===== src/rtl/usb_slave_regs_p.sv =====
// USB endpoint slave register block: AHB-side register file plus a byte
// sequencer that moves 1/2/4-byte DATA accesses through the endpoint buffer.
module usb_slave_regs_p #(
    parameter int unsigned BUF_DEPTH = 64,
    parameter int unsigned OCC_W     = 7
) (
    input  logic             clk,
    input  logic             n_rst,
    input  logic             req,
    input  logic             hwrite_reg,
    input  logic [1:0]       hsize,
    input  logic [2:0]       val_loc,
    input  logic [31:0]      hwdata,
    input  logic [2:0]       rx_packet,
    input  logic             rx_data_ready,
    input  logic             rx_transfer_active,
    input  logic             rx_error,
    input  logic             tx_transfer_active,
    input  logic             tx_error,
    input  logic [OCC_W-1:0] buffer_occupancy,
    input  logic [7:0]       rx_data,
    output logic [31:0]      hrdata,
    output logic             rd_valid,
    output logic             hold,
    output logic             get_rx_data,
    output logic             store_tx_data,
    output logic [7:0]       tx_data,
    output logic [1:0]       tx_packet,
    output logic             clear,
    output logic             d_mode,
    output logic             err_irq
);

    localparam logic [2:0] LocData   = 3'd0;
    localparam logic [2:0] LocStatus = 3'd1;
    localparam logic [2:0] LocError  = 3'd2;
    localparam logic [2:0] LocBufOcc = 3'd3;
    localparam logic [2:0] LocTxCtrl = 3'd4;
    localparam logic [2:0] LocFlush  = 3'd5;

    typedef enum logic [1:0] {StIdle, StMove, StDone} state_e;

    state_e      state_q, state_d;
    logic [1:0]  cnt_q, cnt_d;
    logic [1:0]  last_q, last_d;
    logic        dir_wr_q, dir_wr_d;
    logic [31:0] wdata_q, wdata_d;
    logic [31:0] hrdata_q, hrdata_d;
    logic        rd_valid_q, rd_valid_d;
    logic [3:0]  pkt_q, pkt_d;
    logic        err_rx_q, err_rx_d;
    logic        err_tx_q, err_tx_d;
    logic [7:0]  tx_ctrl_q, tx_ctrl_d;
    logic        tx_act_q;
    logic        flush_q, flush_d;

    logic [31:0] occ_32;
    logic        occ_nz, full, accept, acc_wr, can_move;
    logic [31:0] status_w, rd_mux;
    logic [7:0]  tx_byte;

    assign occ_32   = 32'(buffer_occupancy);
    assign occ_nz   = |buffer_occupancy;
    assign full     = occ_32 >= BUF_DEPTH;
    assign accept   = req && (state_q == StIdle);
    assign acc_wr   = accept && hwrite_reg;
    assign can_move = (state_q == StMove) && (dir_wr_q ? !full : occ_nz);

    // pkt_q is one-hot {nak, ack, out, in}
    assign status_w = {16'b0, 6'b0, (state_q != StIdle), full, 1'b0, tx_transfer_active,
                       rx_transfer_active, pkt_q, occ_nz};

    // Register read mux for non-DATA locations
    always_comb begin
        rd_mux = 32'h0;
        unique case (val_loc)
            LocStatus: rd_mux = status_w;
            LocError:  rd_mux = {23'b0, err_tx_q, 7'b0, err_rx_q};
            LocBufOcc: rd_mux = occ_32;
            LocTxCtrl: rd_mux = {24'b0, tx_ctrl_q};
            LocFlush:  rd_mux = {31'b0, flush_q};
            default:   rd_mux = 32'h0;
        endcase
    end

    // Select the latched write byte for the current byte index
    always_comb begin
        tx_byte = wdata_q[7:0];
        unique case (cnt_q)
            2'd0: tx_byte = wdata_q[7:0];
            2'd1: tx_byte = wdata_q[15:8];
            2'd2: tx_byte = wdata_q[23:16];
            2'd3: tx_byte = wdata_q[31:24];
        endcase
    end

    // Byte sequencer next state and read-data capture
    always_comb begin
        state_d    = state_q;
        cnt_d      = cnt_q;
        last_d     = last_q;
        dir_wr_d   = dir_wr_q;
        wdata_d    = wdata_q;
        hrdata_d   = hrdata_q;
        rd_valid_d = 1'b0;
        unique case (state_q)
            StIdle: begin
                if (accept) begin
                    if (val_loc == LocData) begin
                        state_d  = StMove;
                        cnt_d    = 2'd0;
                        dir_wr_d = hwrite_reg;
                        wdata_d  = hwdata;
                        hrdata_d = 32'h0; // unused upper lanes read 0
                        unique case (hsize)
                            2'd0:    last_d = 2'd0;
                            2'd1:    last_d = 2'd1;
                            default: last_d = 2'd3;
                        endcase
                    end else if (!hwrite_reg) begin
                        hrdata_d   = rd_mux;
                        rd_valid_d = 1'b1;
                    end
                end
            end
            StMove: begin
                if (can_move) begin
                    if (!dir_wr_q) begin
                        unique case (cnt_q)
                            2'd0: hrdata_d[7:0]   = rx_data;
                            2'd1: hrdata_d[15:8]  = rx_data;
                            2'd2: hrdata_d[23:16] = rx_data;
                            2'd3: hrdata_d[31:24] = rx_data;
                        endcase
                    end
                    if (cnt_q == last_q) begin
                        state_d    = StDone;
                        rd_valid_d = !dir_wr_q;
                    end else begin
                        cnt_d = cnt_q + 2'd1;
                    end
                end
            end
            StDone:  state_d = StIdle;
            default: state_d = StIdle;
        endcase
    end

    // Status, error, TX control and flush register next state
    always_comb begin
        pkt_d = pkt_q;
        if (rx_data_ready && (rx_packet != 3'd0)) begin
            unique case (rx_packet)
                3'd1:    pkt_d = 4'b0001;
                3'd2:    pkt_d = 4'b0010;
                3'd3:    pkt_d = 4'b0100;
                3'd4:    pkt_d = 4'b1000;
                default: pkt_d = 4'b0000;
            endcase
        end
        // A new error event wins over a same-cycle clear
        err_rx_d = rx_error | (err_rx_q & ~(acc_wr && (val_loc == LocError) && hwdata[0]));
        err_tx_d = tx_error | (err_tx_q & ~(acc_wr && (val_loc == LocError) && hwdata[8]));
        tx_ctrl_d = tx_ctrl_q;
        if (acc_wr && (val_loc == LocTxCtrl)) begin
            tx_ctrl_d = hwdata[7:0];
        end else if (tx_act_q && !tx_transfer_active) begin
            tx_ctrl_d = 8'h00;
        end
        flush_d = acc_wr && (val_loc == LocFlush) && hwdata[0];
    end

    // State registers
    always_ff @(posedge clk or negedge n_rst) begin
        if (!n_rst) begin
            state_q    <= StIdle;
            cnt_q      <= 2'd0;
            last_q     <= 2'd0;
            dir_wr_q   <= 1'b0;
            wdata_q    <= 32'h0;
            hrdata_q   <= 32'h0;
            rd_valid_q <= 1'b0;
            pkt_q      <= 4'h0;
            err_rx_q   <= 1'b0;
            err_tx_q   <= 1'b0;
            tx_ctrl_q  <= 8'h00;
            tx_act_q   <= 1'b0;
            flush_q    <= 1'b0;
        end else begin
            state_q    <= state_d;
            cnt_q      <= cnt_d;
            last_q     <= last_d;
            dir_wr_q   <= dir_wr_d;
            wdata_q    <= wdata_d;
            hrdata_q   <= hrdata_d;
            rd_valid_q <= rd_valid_d;
            pkt_q      <= pkt_d;
            err_rx_q   <= err_rx_d;
            err_tx_q   <= err_tx_d;
            tx_ctrl_q  <= tx_ctrl_d;
            tx_act_q   <= tx_transfer_active;
            flush_q    <= flush_d;
        end
    end

    assign hrdata        = hrdata_q;
    assign rd_valid      = rd_valid_q;
    assign hold          = (state_q == StMove);
    assign get_rx_data   = can_move && !dir_wr_q;
    assign store_tx_data = can_move && dir_wr_q;
    assign tx_data       = store_tx_data ? tx_byte : 8'h00;
    assign tx_packet     = tx_ctrl_q[1:0];
    assign clear         = flush_q;
    assign d_mode        = tx_transfer_active;
    assign err_irq       = err_rx_q | err_tx_q;

endmodule


===== config.mk =====
export PLATFORM = ihp-sg13g2
export DESIGN_NAME = usb_slave_regs_p
export DESIGN_NICKNAME = d
export VERILOG_FILES = /design/src/rtl/usb_slave_regs_p.sv
export SDC_FILE = /design/constraint.sdc
export NUM_CORES = 1
export LEC_CHECK = 0
export ABC_AREA = 1
export BUFFER_PORTS_ARGS = -buffer_cell sg13g2_buf_1
export CORE_ASPECT_RATIO = 0.6
export CORE_MARGIN = 20
export CORE_UTILIZATION = 49
export CTS_CLUSTER_DIAMETER = 200
export CTS_CLUSTER_SIZE = 5
export DETAILED_ROUTE_END_ITERATION = 12
export GPL_TIMING_DRIVEN = 0
export PLACE_DENSITY = 0.9
export SLEW_MARGIN = 20
export SYNTH_ARGS = -nofsm -noshare
export SYNTH_HDL_FRONTEND = slang
export SYNTH_SLANG_ARGS = --single-unit

===== constraint.sdc =====
create_clock -name clk -period 1.05 [get_ports clk]
set_input_delay 0.21 -clock clk [delete_from_list [all_inputs] [get_ports clk]]
set_output_delay 0.21 -clock clk [all_outputs]
set_load 0.02 [all_outputs]

==> summary.md, run 1 <==
| Metric | Value |
|---|---|
| GR Util Metal3 | `18.5%` |
| Metal4 usage | `2.62%` |
| H-tree depth | `4` |
| DIE WIDTH | `202 µm` |
| Req. time, crit path | `1220 ps` |
| Drt first pass iters | `5` |
| DRT Metal2 WL | `11500 µm` |
| Fmax | `0.668 GHz` |
| Metal3 WL | `12700 µm` |
| Hold-fix buffers at CTS | `0` |
| Mapped cell area | `7690 µm²` |
| Destination of the critical timing path | `hrdata[0]$_DFFE_PN0P_` |
| Crit Path Category | `flop to flop` |
| Status | `complete, but fails checks` |
| Yosys warnings | `1` |
| Metal2 GRT Util | `27.5%` |
| Fin crit share | `143%` |
| Setup Viol. Count Final | `92` |
| Hold WS | `67.6 ps` |
| # rows | `24` |
| Reg2Reg Depth | `12` |
| CP arrival | `1670 ps` |
| Post-DP HPWL | `15600 µm` |
| Unique masters post-synth | `24` |
| Pin count of the biggest net entering global routing | `17` |
| Layout cell share with drive strength beyond 1 | `25.9%` |
| Top-count cell post-synth | `nand2_1` |
| Final Max Slew Viols | `0` |
| Clock Tree Root | `buf_8` |
| Die Footprint | `27600 µm²` |
| Max_slew headroom | `79.0%` |
| Largest cells by area after synthesis | `dfrbpq_1 56%, nand2_1 13%, mux2_1 5.4%` |
| Vias after detailed routing | `5143` |
| FF-to-FF Start | `state_q[1]$_DFFE_PN0P_` |
| Tapcells | `0` |
| Pwr Total | `18100 µW` |
| Max_cap viols | `0` |
| Post-route setup slack | `-446 ps` |
| Metal4 routed WL | `4910 µm` |
| Crit path from | `state_q[1]$_DFFE_PN0P_` |
| Port bufs | `111` |
| Synth Instances | `472` |
| TritonCTS buffer count | `17` |
| Final Critical Period | `1500 ps` |
| First-pass GRT wire length | `36600 µm` |
| Final net count | `747` |
| GRT Resource Usage Total | `11.8%` |
| Residual DRC | `0` |
| GRT busiest layer | `Metal2` |
| Area leader, netlist | `dfrbpq_1` |
| Yosys reg bits | `88` |
| Clk sinks | `88` |
| Reg-to-reg endpoint | `hrdata[0]$_DFFE_PN0P_` |
| Failing checks | `fanout limit, setup timing` |
| Syn Nets | `536` |
| Max-fanout violation count | `1` |
| Clock Tree Buf Depth | `2` |
| Worst VDD drop | `34.0 mV` |
| Clock skew | `8.76 ps` |
| Endpoints failing hold | `0` |
| Slew @ Worst Pin | `527 ps` |
| Pwr Density | `1600 nW/µm²` |
| Slowest stage delay, CP | `200 ps` |
| Final ANT Viol Nets | `0` |
| Sequential area share after synthesis | `56.1%` |
| Gr ovfl total | `0` |
| HP Class | `primary input to flop` |
| Die Height | `137 µm` |
| Initial Utilization | `52.6%` |
| Ports | `113` |
| R2r setup slk | `-450 ps` |
| CTS tree | `done` |
| Clk Latency, worst-skew pair | `300 ps` |
| Number of DRC markers in iteration 0 | `705` |
| Crit end category | `flop` |
| Util after Layout | `77.4%` |
| Main synth FF type | `dfrbpq_1` |
| LEAKAGE | `0.345 µW` |
| RSZ-0062 raised after global routing | `yes` |
| WL/cell | `42.2 µm` |
| Top cell type's share of synthesized area | `56.1%` |
| Vias in the first global route | `4803` |
| Via density | `7.39` |
| CP cell instances | `inv_4, nand2_2, nor3_2, buf_1, buf_2, nor2_2, buf_1, nand2_2, nand3b_1, buf_8, nand2_2, nand2_2` |
| RD Place Congestion | `0.569` |
| Avg Inst Size Synth | `16.3 µm²` |
| Routed wire length | `29400 µm` |
| Crit-path slowest cell | `dfrbpq_2` |
| Area growth syn-to-layout | `47.3%` |
| Core box area | `14600 µm²` |
| Reg clk slew, reported paths | `30 ps` |
| CP startpoint kind | `flop` |
| Commonest cells post-synth | `135 x nand2_1, 88 x dfrbpq_1, 42 x nand3_1` |
| Number of diodes | `0` |
| Crit Path Max Fanout | `8` |
| Initial antenna violation count | `0` |
| Most frequent CP cell | `nand2_2` |
[routing by layer]
metal / vias to the layer above / part of all wire [%]
Metal1: 2060 / -
Metal2: 2440 / 39
Metal3: 600 / 43
Metal4: 43 / 17
Metal5: - / 0.89
[metrics by stage]
| stage | instance area [µm²] | instances | worst slack [ps] | setup TNS (ps) |
|---|---|---|---|---|
| 2_1_floorplan | 7700 | 472 | -64.3 | -1310 |
| 3_3_place_gp | 8500 | 583 | -1400 | -134530 |
| 3_5_place_dp | 8710 | 611 | -559 | -34010 |
| 6_report | 11300 | 696 | -446 | -28540 |
| 5_1_grt | 11300 | 696 | -489 | -33100 |
| 4_1_cts | 10400 | 679 | -299 | -9250 |
[cell type report]
cell class / instances / area, µm²
sequential: 88 / 4320
fill: 449 / 3310
multi-input combinational: 322 / 3240
timing repair buffer: 194 / 2300
clock buffer: 24 / 800
buffer: 18 / 356
inverter: 42 / 267
clock inverter: 8 / 43.5
[repair_timing]
| action | 4_1_cts | 5_1_grt |
|---|---|---|
| pin swaps | 27 | 24 |
| resized for setup | 114 | 100 |
| endpoints found under the setup margin | 86 | 91 |
| setup buffers | 37 | 23 |
[sequential cells by signal, summed over array words and instances, names as in the netlist, 2 cells and up]
signal     flops
cnt_q          2
hrdata        32
last_q         2
pkt_q          4
state_q        2
tx_ctrl_q      8
wdata_q       32
[where the power goes]
part	switching (µW)	internal [µW]
clock network	1230	2380
registers	685	6350
logic	4100	3390
total	6020	12100
[cell usage in the layout (no fill, tap or decap), types with 4 or more instances in the layout]
cell type	Yosys	layout
dfrbpq_2	0	4
buf_1	13	151
buf_4	3	4
nand3_1	42	42
nor2_2	3	10
nand2_1	135	83
nor2_1	17	10
a22oi_1	18	18
buf_8	2	33
nand2b_1	13	11
inv_2	2	4
nand2_2	2	54
nor3_2	4	7
mux2_1	23	23
buf_2	2	18
inv_1	40	43
a21oi_1	21	13
buf_16	0	30
o21ai_1	30	30
a21oi_2	0	8
dfrbpq_1	88	84
[cells by family after synthesis]
group / Yosys count / share of synthesized area, %
AOI/OAI and AO/OA: 69 / 8.56
xor gates and xnor gates: 2 / 0.378
buffers and inverters: 62 / 5.66
DFF: 88 / 56.1
muxes: 23 / 5.43
and+or+nand+nor: 228 / 23.9
[worst min-delay path by stage]
stage	from	to	slack, ps	depth (start not counted)
after CTS	tx_transfer_active	tx_act_q$_DFF_PN0_	60	1
after detailed placement	hrdata[16]$_DFFE_PN0P_	hrdata[16]$_DFFE_PN0P_	280	2
final	tx_transfer_active	tx_act_q$_DFF_PN0_	70	1
after global routing	hwdata[24]	wdata_q[24]$_DFFE_PN0P_	50	2
after floorplan	tx_transfer_active	tx_act_q$_DFF_PN0_	240	0
after global placement	hrdata[6]$_DFFE_PN0P_	hrdata[6]$_DFFE_PN0P_	280	2
[critical path, delay by kind of cell, from the launching register on]
kind	cells	cell delay, ps
buf+inv	5	450
simple gates	7	690
flops	1	200
Power figures use the tool's default switching activity.
==> inputs of run 2 (changes only) <==
--- a/config.mk
+++ b/config.mk
@@ -8,7 +8,7 @@
 export ABC_AREA = 1
 export BUFFER_PORTS_ARGS = -buffer_cell sg13g2_buf_1
 export CORE_ASPECT_RATIO = 0.6
-export CORE_MARGIN = 20
+export CORE_MARGIN = 35
 export CORE_UTILIZATION = 49
 export CTS_CLUSTER_DIAMETER = 200
 export CTS_CLUSTER_SIZE = 5
==> run 2 against run 1 <==
Compared with the run above: the flow still finishes with violations (fanout limit, setup timing); sequential power shrank 0.7%; register-to-register slack improved by 120 ps; final cell count grew 0.29%; global-route usage shrank 3.1 points; power down 1.8%; sequential cell count did not move; fmax is 2.5% higher; non-clock buffer count up 2; critical path depth is 6 lower; hold slack worse by 3.4 ps; clock skew fell by 2.3 ps; largest power group unchanged; highest routed layer unchanged.
==> summary.md, run 2 (synthesized netlist as in run 1, its figures left out) <==
| Metric | Value |
|---|---|
| Status | `complete, but fails checks` |
| Failing checks | `fanout limit, setup timing` |
| Place WS | `-548 ps` |
| Ports | `113` |
| Slew @ Worst Pin | `510 ps` |
| H-tree depth | `4` |
| Max-fanout violation count | `1` |
| Gr ovfl total | `0` |
| DIE WIDTH | `232 µm` |
| Number of DRC markers in iteration 0 | `730` |
| Pwr Density | `1600 nW/µm²` |
| Setup Viol. Count Final | `93` |
| Non-Filler Instances | `698` |
| Reg clk slew, reported paths | `30 ps` |
| LEAKAGE | `0.346 µW` |
| Post-route setup slack | `-410 ps` |
| Layout cell share with drive strength beyond 1 | `23.2%` |
| Vias in the first global route | `4672` |
| Destination of the critical timing path | `tx_data[1]` |
| RSZ-0062 raised after global routing | `yes` |
| Routed wire length | `30300 µm` |
| Final ANT Viol Nets | `0` |
| Reg-to-reg endpoint | `hrdata[15]$_DFFE_PN0P_` |
| Final Critical Period | `1460 ps` |
| Final Cell Area | `11200 µm²` |
| First-pass GRT wire length | `38000 µm` |
| CP arrival | `1250 ps` |
| Area growth syn-to-layout | `45.0%` |
| Req. time, crit path | `840 ps` |
| CP startpoint kind | `flop` |
| Endpoints failing hold | `0` |
| Fin Setup TNS | `-25990 ps` |
| Worst VDD drop | `25.8 mV` |
| Die Height | `167 µm` |
| Most frequent cells in the layout | `154 x buf_1, 100 x nand2_1, 83 x dfrbpq_1, 42 x inv_1, 42 x nand3_1` |
| Crit end category | `output pin` |
| Die Footprint | `38700 µm²` |
| Max_slew headroom | `79.7%` |
| Fmax | `0.685 GHz` |
| Reg2Reg Depth | `11` |
| Initial Utilization | `52.6%` |
| Max_cap viols | `0` |
| Number of diodes | `0` |
| Hold-fix buffers at CTS | `0` |
| Pwr Total | `17800 µW` |
| Final net count | `749` |
| Pin count of the biggest net entering global routing | `17` |
| FF-to-FF Start | `state_q[1]$_DFFE_PN0P_` |
| Vias after detailed routing | `5072` |
| Via density | `7.27` |
| RD Place Congestion | `0.552` |
| Tapcells | `0` |
| Port bufs | `111` |
| GRT Resource Usage Total | `8.74%` |
| Clock skew | `6.49 ps` |
| Crit Path Max Fanout | `8` |
| Placed insts | `610` |
| Crit Path Category | `flop to output pin` |
| Crit path from | `cnt_q[1]$_DFFE_PN0P_` |
| WL/cell | `43.4 µm` |
| R2r setup slk | `-330 ps` |
| Initial antenna violation count | `0` |
| Placed Instance Area | `8700 µm²` |
| Residual DRC | `0` |
| Clk Latency, worst-skew pair | `300 ps` |
| Clock Tree Buf Depth | `2` |
| Clk sinks | `88` |
| Commonest non-fill, non-tap cell in the layout | `buf_1` |
| CTS tree | `done` |
| Final Max Slew Viols | `0` |
| Core box area | `14600 µm²` |
| Fin crit share | `139%` |
| Drt first pass iters | `5` |
| HP Class | `primary input to flop` |
| TritonCTS buffer count | `17` |
| Post-DP HPWL | `17500 µm` |
| Clock Tree Root | `buf_8` |
| # rows | `24` |
[run 2: per-layer routing]
| layer | track usage (%) | share of wire (%) | wire length [µm] | vias up |
|---|---|---|---|---|
| Metal5 | 0 | 1.4 | 409 | - |
| Metal4 | 1.15 | 14 | 4170 | 60 |
| Metal3 | 13.9 | 42 | 12800 | 551 |
| Metal2 | 20.7 | 43 | 12900 | 2399 |
| Metal1 | - | - | - | 2062 |
[run 2: worst min path at each step]
| stage | from | depth (start not counted) | end |
|---|---|---|---|
| global route | tx_transfer_active | 1 | tx_act_q$_DFF_PN0_ |
| global placement | wdata_q[8]$_DFFE_PN0P_ | 2 | wdata_q[8]$_DFFE_PN0P_ |
| detailed placement | hrdata[5]$_DFFE_PN0P_ | 2 | hrdata[5]$_DFFE_PN0P_ |
| floorplan | tx_transfer_active | 0 | tx_act_q$_DFF_PN0_ |
| CTS | tx_transfer_active | 1 | tx_act_q$_DFF_PN0_ |
| finish | tx_transfer_active | 1 | tx_act_q$_DFF_PN0_ |
[run 2: power by group]
part | internal, µW | switching (µW)
clock | 2380 | 1190
sequential | 6350 | 628
combinational | 3190 | 4060
[run 2: critical path, cell delays in order, from the launching register on]
cell and delay (ps):
dfrbpq_2 220, buf_2 100, nor2_2 110, buf_8 120, a22oi_1 100, a21oi_1 150
buf_2 140
[run 2: final cells by class]
| type | instances | area (µm²) |
|---|---|---|
| flip-flops and latches | 88 | 4320 |
| fillers | 499 | 3480 |
| multi-input cells | 322 | 3170 |
| repair buffers | 195 | 2200 |
| clock buffers | 24 | 800 |
| plain buffers | 19 | 354 |
| inverters | 42 | 269 |
| clock inverters | 8 | 43.5 |
[run 2: metrics by stage]
stage	hold slack [ps]	util, %
after floorplan	242	-
after global placement	281	58.1
after detailed placement	283	59.5
after CTS	55.0	71.8
after global routing	58.1	76.2
final	64.2	76.2
[run 2: what timing repair did]
action                     CTS  global route
gates resized for setup    112            75
pin swaps                   23            29
setup buffers               41            20
setup endpoints to repair   98           101
==> inputs of run 3 (changes only) <==
--- a/config.mk
+++ b/config.mk
@@ -15,6 +15,7 @@
 export DETAILED_ROUTE_END_ITERATION = 12
 export GPL_TIMING_DRIVEN = 0
 export PLACE_DENSITY = 0.9
+export RECOVER_POWER = 50
 export SLEW_MARGIN = 20
 export SYNTH_ARGS = -nofsm -noshare
 export SYNTH_HDL_FRONTEND = slang
==> run 3 against run 2 <==
Compared with the run above: the run still ends with fanout limit, setup timing unresolved; setup slack hardly changed; largest cell class unchanged; core utilization hardly changed; critical path type unchanged; non-clock buffer count stayed put; clock power hardly changed; first-iteration DRC count is 0.82% higher; routed wire length is 0.19% higher; die area stayed put; fmax hardly changed; final area hardly changed; clock skew is 1.0 ps higher.
==> summary.md, run 3 (synthesized netlist as in run 1, its figures left out) <==
| Metric | Value |
|---|---|
| Status | `complete, but fails checks` |
| Failing checks | `fanout limit, setup timing` |
| Number of DRC markers in iteration 0 | `736` |
| Clock skew | `7.54 ps` |
| Via density | `7.32` |
| GR Util Metal3 | `13.9%` |
| Reg-to-reg endpoint | `hrdata[18]$_DFFE_PN0P_` |
| Final Critical Period | `1460 ps` |
| Placed Instance Area | `8700 µm²` |
| Gr ovfl total | `0` |
| Die Height | `167 µm` |
| Register Area | `4320 µm²` |
| H-tree depth | `4` |
| Req. time, crit path | `840 ps` |
| DRT Metal2 WL | `12900 µm` |
| TritonCTS buffer count | `17` |
| First-pass GRT wire length | `38000 µm` |
| Residual DRC | `0` |
| GRT busiest layer | `Metal2` |
| Crit Path Category | `flop to output pin` |
| Most frequent cells in the layout | `155 x buf_1, 100 x nand2_1, 83 x dfrbpq_1, 42 x inv_1, 42 x nand3_1` |
| CP startpoint kind | `flop` |
| Setup Viol. Count Final | `101` |
| Metal4 routed WL | `4210 µm` |
| Area growth syn-to-layout | `45.0%` |
| Clock Tree Root | `buf_8` |
| Initial antenna violation count | `0` |
| Clk Latency, worst-skew pair | `300 ps` |
| Commonest non-fill, non-tap cell in the layout | `buf_1` |
| Clock Tree Buf Depth | `2` |
| Multi-input gate area | `3170 µm²` |
| LEAKAGE | `0.346 µW` |
| Tapcells | `0` |
| Hold wc startpoint | `tx_transfer_active` |
| Max_cap viols | `0` |
| Final net count | `749` |
| # rows | `24` |
| Hold endpoint | `tx_act_q$_DFF_PN0_` |
| Fin crit share | `139%` |
| RSZ-0062 raised after global routing | `yes` |
| Vias after detailed routing | `5108` |
| Post-DP HPWL | `17500 µm` |
| Initial Utilization | `52.6%` |
| FF-to-FF Start | `state_q[1]$_DFFE_PN0P_` |
| CTS tree | `done` |
| Crit end category | `output pin` |
| R2r setup slk | `-350 ps` |
| Metal4 usage | `1.15%` |
| Slew @ Worst Pin | `510 ps` |
| Final Max Slew Viols | `0` |
| Crit Path Max Fanout | `8` |
| Pin count of the biggest net entering global routing | `17` |
| RD Place Congestion | `0.552` |
| Reg clk slew, reported paths | `30 ps` |
| Reg2Reg Depth | `11` |
| Hold-fix buffers at CTS | `0` |
| Metal3 WL | `13000 µm` |
| Metal2 GRT Util | `20.7%` |
| GRT Resource Usage Total | `8.74%` |
| Max_slew headroom | `79.7%` |
| Layout cell share with drive strength beyond 1 | `23.1%` |
| Port bufs | `111` |
| Clk sinks | `88` |
| Number of diodes | `0` |
| Core box area | `14600 µm²` |
| Pwr Density | `1600 nW/µm²` |
| CP arrival | `1250 ps` |
| DIE WIDTH | `232 µm` |
| Drt first pass iters | `5` |
| Final Cell Area | `11200 µm²` |
| Fmax | `0.685 GHz` |
| WL/cell | `43.5 µm` |
| Die Footprint | `38700 µm²` |
| Worst VDD drop | `25.7 mV` |
| Routed wire length | `30300 µm` |
| Placed insts | `610` |
| Ports | `113` |
| Non-Filler Instances | `698` |
| Vias in the first global route | `4672` |
| Max-fanout violation count | `1` |
| Final ANT Viol Nets | `0` |
| Hold depth | `1` |
| Endpoints failing hold | `0` |
| Post-route setup slack | `-409 ps` |
| HP Class | `primary input to flop` |
| Pwr Total | `17800 µW` |
| FILL cells | `500` |
[run 3: repair_timing]
action	CTS	global route
resized for setup	112	75
endpoints found under the setup margin	98	101
setup buffers	41	20
pin swaps	23	29
[run 3: how the worst max path moves through the flow]
stage,startpoint,end,slack [ps],cells after the start
finish,cnt_q[1]$_DFFE_PN0P_,tx_data[1],-410,6
global route,cnt_q[1]$_DFFE_PN0P_,tx_data[4],-480,7
CTS,cnt_q[0]$_DFFE_PN0P_,tx_data[2],-260,7
detailed placement,req,wdata_q[0]$_DFFE_PN0P_,-550,9
global placement,n_rst,hrdata[19]$_DFFE_PN0P_,-1430,1
floorplan,state_q[1]$_DFFE_PN0P_,hrdata[24]$_DFFE_PN0P_,-60,9
[run 3: routing by layer]
layer   vias up  part of all wire (%)
Metal5        -                  0.96
Metal4       57                    14
Metal3      580                    43
Metal2     2411                    42
Metal1     2060                     -
[run 3: worst max-delay path, cell delays in order, from the launching register on]
cell,delay (ps)
dfrbpq_2,220
buf_2,100
nor2_2,110
buf_8,120
a22oi_1,100
a21oi_1,140
buf_2,140
[run 3: area by class of cell]
| class | count | share of cell area, % |
|---|---|---|
| Clock inverter | 8 | 0.390 |
| Clock buffer | 24 | 7.18 |
| Inverter | 42 | 2.41 |
| Timing Repair Buffer | 195 | 19.7 |
| Sequential cell | 88 | 38.7 |
| Multi-Input combinational cell | 322 | 28.4 |
| Buffer | 19 | 3.17 |
[run 3: power breakdown]
group          total [µW]  internal [µW]  switching, µW
clock network        3570           2380           1190
registers            6980           6350            630
logic                7270           3190           4080
[run 3: metrics by stage]
step	utilization, %	hold slack [ps]	TNS [ps]	setup WS [ps]
2_1_floorplan	-	242	-1310	-64.3
6_report	76.2	60.2	-26730	-409
4_1_cts	71.8	55.0	-10120	-258
3_3_place_gp	58.1	281	-137030	-1430
5_1_grt	76.2	58.1	-28620	-481
3_5_place_dp	59.5	283	-33800	-548
